--- config.mk ---
export PLATFORM = ihp-sg13g2
export DESIGN_NAME = mac_accum_sequencer
export DESIGN_NICKNAME = d
export VERILOG_FILES = /design/src/rtl/mac_accum_sequencer.sv
export SDC_FILE = /design/constraint.sdc
export NUM_CORES = 1
export LEC_CHECK = 0
export BUFFER_PORTS_ARGS = -buffer_cell sg13g2_buf_2
export CAP_MARGIN = 30
export CORE_ASPECT_RATIO = 1.75
export CORE_MARGIN = 17
export CORE_UTILIZATION = 30
export CTS_CLUSTER_SIZE = 8
export DETAILED_ROUTE_END_ITERATION = 16
export PLACE_DENSITY = 0.44
export SLEW_MARGIN = 20
export SYNTH_ARGS = -nofsm -noshare
export SYNTH_HDL_FRONTEND = slang
export SYNTH_SLANG_ARGS = --single-unit
--- constraint.sdc ---
create_clock -name clk -period 4 [get_ports clk]
set_input_delay 0.4 -clock clk [delete_from_list [all_inputs] [get_ports clk]]
set_output_delay 0.4 -clock clk [all_outputs]
set_load 0.01 [all_outputs]
--- src/rtl/mac_accum_sequencer.sv ---
// rtl/mac_accum_sequencer.sv - control FSM and datapath for a LEN-pair multiply-accumulate
//
// Purpose: accepts LEN unsigned 16x16 operand pairs over a valid/ready handshake.
// Each product is registered, then added into a 32-bit accumulator through the
// shared Kogge-Stone adder. The final sum is presented over a valid/ready output
// handshake.
//
// Ports:
//   clk, rst_n           clock (rising edge), asynchronous active-low reset
//   start                one-cycle pulse, honoured only in IDLE
//   in_valid/in_ready    operand pair handshake; in_ready is decoded from state
//   in_a, in_b           16-bit unsigned operands
//   out_valid/out_ready  result handshake
//   out_data             accumulated sum; reads zero outside DONE
//   out_ovf              sticky carry-out flag for the run; reads zero outside DONE
//   busy                 high whenever the FSM is not in IDLE
//
// Build option: define MAC_SATURATE_EN to clamp the accumulator at 0xFFFFFFFF
// on the first carry-out instead of wrapping. Handshake timing is identical in
// both builds.

module Kogge_stone_32bit (
  input  logic [31:0] a,
  input  logic [31:0] b,
  input  logic        cin,
  output logic [31:0] sum,
  output logic        cout
);
  // Parallel-prefix carry network. Five doubling levels cover 32 bits.
  // The carry-in is folded into bit 0's generate, so g[i] becomes the carry out of bit i.
  always_comb begin
    logic [31:0] g;
    logic [31:0] p;
    logic [31:0] p0;
    p0 = a ^ b;
    g  = (a & b) | {31'b0, p0[0] & cin};
    p  = p0;
    for (int lvl = 0; lvl < 5; lvl++) begin
      g = g | (p & (g << (1 << lvl)));
      p = p & (p << (1 << lvl));
    end
    sum  = p0 ^ {g[30:0], cin};
    cout = g[31];
  end
endmodule

module mac_accum_sequencer #(
  parameter int LEN   = 4,
  parameter int CNT_W = 8
) (
  input  logic        clk,
  input  logic        rst_n,
  input  logic        start,
  input  logic        in_valid,
  output logic        in_ready,
  input  logic [15:0] in_a,
  input  logic [15:0] in_b,
  output logic        out_valid,
  input  logic        out_ready,
  output logic [31:0] out_data,
  output logic        out_ovf,
  output logic        busy
);
  typedef enum logic [1:0] {S_IDLE, S_WAIT, S_ADD, S_DONE} state_t;

  localparam logic [CNT_W-1:0] LAST = CNT_W'(LEN - 1);

  state_t             state, state_nx;
  logic [31:0]        acc;
  logic [31:0]        prod_r;
  logic [CNT_W-1:0]   count;
  logic               ovf;
  logic [31:0]        add_sum;
  logic               add_cout;

  Kogge_stone_32bit u_adder (
    .a    (acc),
    .b    (prod_r),
    .cin  (1'b0),
    .sum  (add_sum),
    .cout (add_cout)
  );

  always_ff @(posedge clk or negedge rst_n) begin
    if (!rst_n) state <= S_IDLE;
    else        state <= state_nx;
  end

  always_comb begin
    state_nx = state;
    case (state)
      S_IDLE: if (start)     state_nx = S_WAIT;
      S_WAIT: if (in_valid)  state_nx = S_ADD;
      S_ADD:  state_nx = (count == LAST) ? S_DONE : S_WAIT;
      S_DONE: if (out_ready) state_nx = S_IDLE;
      default: state_nx = S_IDLE;
    endcase
  end

  always_ff @(posedge clk or negedge rst_n) begin
    if (!rst_n) begin
      acc    <= '0;
      prod_r <= '0;
      count  <= '0;
      ovf    <= 1'b0;
    end else begin
      case (state)
        S_IDLE: begin
          if (start) begin
            acc   <= '0;
            ovf   <= 1'b0;
            count <= '0;
          end
        end
        S_WAIT: begin
          if (in_valid) prod_r <= 32'(in_a) * 32'(in_b);
        end
        S_ADD: begin
`ifdef MAC_SATURATE_EN
          // Once clamped, the accumulator stays at all-ones for the rest of the run.
          if (add_cout || acc == 32'hFFFF_FFFF) acc <= 32'hFFFF_FFFF;
          else                                  acc <= add_sum;
`else
          acc <= add_sum;
`endif
          ovf <= ovf | add_cout;
          if (count != LAST) count <= count + 1'b1;
        end
        default: ;
      endcase
    end
  end

  // All handshake outputs are pure state decodes, so in_valid never reaches in_ready combinationally.
  assign in_ready  = (state == S_WAIT);
  assign out_valid = (state == S_DONE);
  assign busy      = (state != S_IDLE);
  assign out_data  = (state == S_DONE) ? acc : 32'h0;
  assign out_ovf   = (state == S_DONE) ? ovf : 1'b0;
endmodule
Word-level counts from Yosys, hierarchy flattened
Cells that the tools add are included.
Widths: inputs -> output; s select.

word-level totals
  flip-flop bits (word level) = 75
  input bits = 37
  output and inout port bits = 36
  logic and storage cells = 55

cells by class
  $add $sub $neg = 1
  multiply operators = 1
  equality and inequality tests = 9
  muxes and demuxes = 14
  bitwise logic cells = 18
  reduce and logical (&&, ||, !) cells = 7

operators with widths
  cell                 number
  $and 32x32->32       10
  $or 32x32->32        5
  $mux 32              2
  $pmux 32 s2          1
  $xor 32x32->32       2
  $mul 16x16->32       1
  $mux 8               2
  $pmux 8 s2           1
  $add 8x1->8 const B  1
  $eq 8x2->1 const B   1
  $mux 2               4
  $ne 8x2->1 const B   1
  $pmux 2 s4           1
  $ne 2x2->1 const B   3
  $reduce_and 3->1     2
  $eq 2x2->1 const B   2
  $reduce_and 2->1     2
  $reduce_bool 2->1    2
  $eq 2x1->1 const B   1
  $logic_not 2->1      1
  $mux 1               2
  $ne 2x1->1 const B   1
  $pmux 1 s2           1
  $or 1x1->1           1

Logic depth before layout (Yosys ltp)
Gate-level depths: netlist of run 1.

  word-level depth = 13
  mapped depth = 35
  gate-level depth less buffers = 25

Modules after synthesis
A second synthesis of run 1 with hierarchy kept.

unflattened totals
  cell total of the unflattened synthesis = 2647
  area total of the unflattened synthesis = 30407.8 um2

by module, submodules not included
  module               instances  cells an instance  area each (um2)  sequential area each (um2)
  mac_accum_sequencer  1          2367               27419.6          3674.2
  Kogge_stone_32bit    1          280                2988.2           0.0

Worst setup path after synthesis of run 1
OpenSTA, ideal clock, no wires.

  kind = in2reg
  from = in in_b[3]
  to = reg prod_r[30]
  library setup time = 127 ps
  arrival time = 3928 ps
  required time = 3873 ps
  setup slack = -55 ps
  stages = 29
  buffers on the path = 7
  cell sequence = buf_4 > buf_8 > buf_8 > nand2_1 > xnor2_1 > a21o_1 > buf_1 > a21o_1 > a221oi_1 > nor4_2 > xnor2_1 > xor2_1 > xnor2_1 > xor2_1 > a221oi_1 > a221oi_1 > nor4_1 > nor4_2 > buf_8 > a21oi_2 > or4_1 > buf_4 > o21ai_1 > a21oi_2 > o21ai_1 > buf_2 > nand3_1 > a221oi_1 > a21oi_1

on the way
  cells in the longest elaborated chain, start to end = 1

ends and longest elaborated chain
  what                  line  source
  start, declared       57    input logic [15:0] in_b,
  $mul 16x16->32        116   if (in_valid) prod_r <= 32'(in_a) * 32'(in_b);
  end signal, assigned  116
  end, declared         70    logic [31:0] prod_r;

No other way between the ends.
A chain may end at the register's enable or synchronous reset.

Final worst setup path of run 1
  from = in in_a[0]
  to = reg prod_r[9]

on the way
  cells in the longest elaborated chain, start to end = 1

ends and longest elaborated chain
  what             line  source
  start, declared  56    input logic [15:0] in_a,
  $mul 16x16->32   116

No other way between the ends.

==> results.yml, run 1 <==
synth:
  synthFlopType: "dfrbpq_1"
  synth.distinct_cells: 33
  yosysWarnings: 1
  synthMuxAreaShare: 0.0128
  synth_nets: 2717
  ys_ff_latch: 75
  synth-compound-area-share: 0.201
  avgSynthCellArea_um2: 11.1
  synth-seq-area-share: 0.123
  syn-cell-area_um2: 29800
  synth-xor-area-share: 0.233
  synth_comb_area_leader: "simple AND/OR/NAND/NOR gates"
  syn_inst: 2680
  synthSimpleGateAreaFrac: 0.324
placed_design:
  port_buffers: 72
  place_hpwl_um: 61800
  dp_slack_ns: -0.561
  place_inst: 3303
  gp_congestion: 0.475
  placed_area_um2: 34200
sta:
  max_freq_ghz: 0.240
  fin_ws_ns: -0.173
  rsz0062_at_grt: "true"
  fin_crit_ns: 4.17
  hold_viol_final: 0
  max-slew-margin-rel: 0.862
  holdWs_ns: 0.291
  drv_slew: 0
  worst_pin_slew_ns: 0.346
  drv_fanout: 1
  min_period_over_period: 1.04
  finalSetupTns_ns: -0.772
  setup-violations-final: 6
  clock_skew_ns: 0.00707
global_route:
  grt_max_degree: 17
  first_global_vias: 18951
  track_usage: 0.0787
  grt_pass1_wl_um: 119000
  grt_overflow: 0
  antenna_found_initial: 0
run:
  maxCapViolCount: 0
power:
  p_per_area_nw_per_um2: 322
  pwr-share-clk: 0.071
  p_int_mw: 6.66
  pwr-share-comb: 0.787
  switching_share: 0.453
  pwr-share-seq: 0.142
  p_leak_nw: 3910
  switchingPower_mw: 5.52
  total_power_mw: 12.2
  vdd_drop_max_mv: 19.9
floorplan:
  start_util: 0.305
  ios: 73
  die_w_um: 272
  die_h_um: 451
  die-area_um2: 123000
  taps: 0
  rows: 109
  core_area_um2: 97900
route:
  drtPass1Iterations: 5
  wl_per_cell_um: 21.0
  drc: 0
  via_per_inst: 5.52
  drtIter0Drc: 1180
  drtAntennaViolNets: 0
  vias: 19660
  wl_um: 74900
layout:
  final_common_cell: "buf_1"
  final_core_util: 0.387
  mostFrequentLayoutCells: "905 x buf_1, 453 x nand2_1, 366 x xnor2_1"
  layout.nets: 3594
  nFillCells: 6628
  syn2layout_area_growth_pct: 26.9
  final_cells: 3560
  n_antenna_cell: 0
  final_cell_area_um2: 37800
  drive_gt1_frac: 0.0910
clocking:
  tritoncts: "built"
  clkTransAtPathRegs_ns: 0.02
  cts_buffers: 17
  clock_latency_ns: 0.22
  cts_root_buffer: "buf_16"
  clock_sinks: 75
  ctsLongestPathBuffers: 2
  cts_htree_levels: 4
critical_path:
  crit_arrival_ns: 4.27
  path_max_fanout: 8
  criticalPathCategory: "input pin to flop"
  max_stage_delay_ns: 0.21
  crit_path_end_kind: "flop"
  cp-startpoint: "in_a[0]"
  worst_ep_required_time_ns: 4.10
  critPathLaunchType: "input pin"
  crit_slowest_cell: "xnor2_1"
  crit_top_cell: "buf_1"
  rr_startpoint: "prod_r[0]"
worst_hold_path:
  hold_class: "flop to flop"
  min_from: "prod_r[23]"
outcome:
  violations: "max-fanout violations, negative setup slack"
  status: "finished with violations"
cells by family (layout without fill, tap and decap cells):
family,after synthesis,after routing
and+or+nand+nor,1157,1157
AOI/OAI and AO/OA,600,600
xor gates and xnor gates,479,479
buffers and inverters,348,1228
DFF,75,75
muxes,21,21
state kept, by name (all words and copies together), names as in the netlist:
| name | count |
|---|---|
| acc | 32 |
| prod_r | 32 |
| count | 8 |
| state | 2 |
| ovf | 1 |
worst max-delay path: cells and delay by family:
| family | cells | cell delay [ns] |
|---|---|---|
| buf+inv | 34 | 2.61 |
| mux | 1 | 0.12 |
| simple gates | 2 | 0.11 |
| compound gates | 5 | 0.60 |
| xor+xnor | 3 | 0.42 |
final cells by class:
class                      count  area, µm²  share of cell area
clock buffer                  17        771              0.0204
clock inverter                 5       27.2            0.000719
inverter                      77        423              0.0112
multi-input combinational   2257      23300               0.616
sequential                    75       3670              0.0971
timing repair buffer        1129       9640               0.255
metal layers:
| layer | global-route usage | wire, µm | vias to the layer above |
|---|---|---|---|
| Metal1 | - | - | 10622 |
| Metal2 | 0.222 | 45600 | 8563 |
| Metal3 | 0.0992 | 25500 | 473 |
| Metal4 | 0.00560 | 3760 | 2 |
| Metal5 | 0 | 6 | - |
cell usage after synthesis, types with 44 or more instances:
library cell,count,share of area
inv_1,77,0.014
nand3_1,49,0.015
nor3_1,49,0.015
a21o_1,68,0.029
nand2_1,481,0.12
dfrbpq_1,75,0.12
nand2b_1,54,0.016
xnor2_1,366,0.18
a21oi_1,154,0.047
nor2_1,181,0.044
nor2b_1,44,0.013
o21ai_1,284,0.086
a22oi_1,57,0.021
and2_1,110,0.033
or2_1,72,0.022
nand4_1,44,0.016
xor2_1,113,0.055
buf_1,185,0.045
power by group through the flow:
stage | sequential, mW | clock, mW | combinational, mW
finish | 1.73 | 0.870 | 9.59
global route | 1.78 | 0.911 | 10.8
CTS | 1.74 | 0.885 | 9.42
detailed placement | 1.74 | 0 | 8.57
global placement | 1.73 | 0 | 8.45
floorplan | 1.52 | 0 | 6.06
repair_timing:
item / 4_1_cts / 5_1_grt
setup buffers: 191 / 84
setup endpoints to repair: 6 / 15
hold buffers: 0 / 0
pin swaps: 119 / 103
resized for setup: 151 / 54
path summary, 6_finish.rpt:
path / cells past startpoint / slack (ns) / end
min: 2 / 0.29 / prod_r[23]
min reg2reg: 2 / 0.29 / prod_r[23]
max reg2reg: 24 / 0.46 / acc[31]
max: 45 / -0.17 / prod_r[9]
max in group asynchronous: 6 / 2.48 / prod_r[13]
min in group asynchronous: 1 / 0.39 / acc[26]
No activity file was read; power rests on OpenSTA's default activity.
==> inputs of run 2 (changes only) <==
--- a/config.mk
+++ b/config.mk
@@ -5,7 +5,7 @@
 export SDC_FILE = /design/constraint.sdc
 export NUM_CORES = 1
 export LEC_CHECK = 0
-export BUFFER_PORTS_ARGS = -buffer_cell sg13g2_buf_2
+export BUFFER_PORTS_ARGS = -buffer_cell sg13g2_buf_4
 export CAP_MARGIN = 30
 export CORE_ASPECT_RATIO = 1.75
 export CORE_MARGIN = 17
==> results.yml, run 2 (synthesis results as in run 1) <==
outcome:
  status: "finished with violations"
  violations: "max-fanout violations, negative setup slack"
sta:
  worst_pin_slew_ns: 0.472
  max-slew-margin-rel: 0.812
  min_period_over_period: 1.05
  setup-violations-final: 6
  fin_crit_ns: 4.20
  fin_ws_ns: -0.198
  drv_fanout: 1
  rsz0062_at_grt: "true"
  max_freq_ghz: 0.238
  hold_viol_final: 0
  clock_skew_ns: 0.00832
  holdWs_ns: 0.303
  drv_slew: 0
global_route:
  grt_pass1_wl_um: 119000
  track_usage: 0.0788
  grt_overflow: 0
  grt_max_degree: 17
  antenna_found_initial: 0
  first_global_vias: 18807
clocking:
  clock_sinks: 75
  tritoncts: "built"
  clkTransAtPathRegs_ns: 0.02
  cts_root_buffer: "buf_16"
  cts_hold_buf: 0
  cts_htree_levels: 4
  ctsLongestPathBuffers: 2
  cts_buffers: 17
  clock_latency_ns: 0.22
critical_path:
  critPathLaunchType: "input pin"
  path_max_fanout: 7
  crit_path_end_kind: "flop"
  criticalPathCategory: "input pin to flop"
  path_depth: 33
  cp-startpoint: "in_b[3]"
  rr_startpoint: "prod_r[0]"
  path_buf_inv: 9
  max_stage_delay_ns: 0.24
  crit_slowest_cell: "or4_1"
  worst_ep_required_time_ns: 4.10
  crit_arrival_ns: 4.29
  critPathTopFamily: "compound AO/OA/AOI/OAI gates"
  reg2regPathDepth: 25
layout:
  syn2layout_area_growth_pct: 28.4
  final_core_util: 0.391
  reg_top3: "acc (32), prod_r (32), count (8)"
  layout.nets: 3566
  mostFrequentLayoutCells: "855 x buf_1, 442 x nand2_1, 366 x xnor2_1"
  n_antenna_cell: 0
  final_common_cell: "buf_1"
  drive_gt1_frac: 0.103
  final_cells: 3532
floorplan:
  die_w_um: 272
  die-area_um2: 123000
  rows: 109
  taps: 0
  die_h_um: 451
  start_util: 0.305
  ios: 73
  core_area_um2: 97900
power:
  p_leak_nw: 3900
  vdd_drop_max_mv: 29.5
  p_per_area_nw_per_um2: 311
  total_power_mw: 11.9
worst_hold_path:
  hold_class: "flop to flop"
  whs_path_depth: 1
  min_from: "acc[28]"
run:
  maxCapViolCount: 0
route:
  wl_um: 74200
  wl_per_cell_um: 21.0
  drtAntennaViolNets: 0
  drtIter0Drc: 1158
  drc: 0
  drtPass1Iterations: 5
  via_per_inst: 5.55
  vias: 19611
placed_design:
  dp_slack_ns: -0.688
  place_inst: 3318
  port_buffers: 72
  gp_congestion: 0.482
  place_hpwl_um: 61800
==> run 2: cell count changes in the layout (fill, tap and decap cells not counted), sizes merged <==
| cell | change |
|---|---|
| buf | -28 |
==> run 2: what timing repair did <==
item | CTS | global route
pin swaps | 112 | 136
gates resized for setup | 135 | 90
setup buffers | 176 | 58
setup endpoints to repair | 6 | 17
endpoints found under the hold margin | 0 | 0
==> run 2: final cells by class <==
class | count | area [µm²]
inverter | 77 | 421
sequential | 75 | 3670
multi-input combinational | 2257 | 23400
clock inverter | 5 | 27.2
timing repair buffer | 1101 | 9980
clock buffer | 17 | 771
fill | 6585 | 59600
==> run 2: final timing paths <==
| path | end | slack (ns) |
|---|---|---|
| min in group asynchronous | acc[28] | 0.40 |
| max in group asynchronous | prod_r[10] | 2.62 |
| max | prod_r[30] | -0.20 |
| min | acc[28] | 0.30 |
| min reg2reg | acc[28] | 0.30 |
| max reg2reg | acc[31] | 0.42 |
==> run 2: power by group <==
| part | internal (mW) | switching [mW] | total, mW |
|---|---|---|---|
| combinational | 4.38 | 4.95 | 9.33 |
| clock | 0.615 | 0.251 | 0.870 |
| sequential | 1.48 | 0.252 | 1.73 |
==> run 2: per-stage QoR <==
stage / setup TNS [ns] / cell area (µm²)
after floorplan: -0.0160 / 29800
final: -0.784 / 38300
after detailed placement: -4.17 / 34800
after CTS: -0.139 / 37700
after global routing: -2.86 / 38300
after global placement: -4.18 / 34800
==> run 2: routing by layer <==
| metal | vias to the layer above | wire (µm) | GRT usage |
|---|---|---|---|
| Metal3 | 416 | 25700 | 0.100 |
| Metal2 | 8632 | 45900 | 0.224 |
| Metal5 | - | 0 | 0 |
| Metal4 | 0 | 2650 | 0.00273 |
| Metal1 | 10563 | - | - |
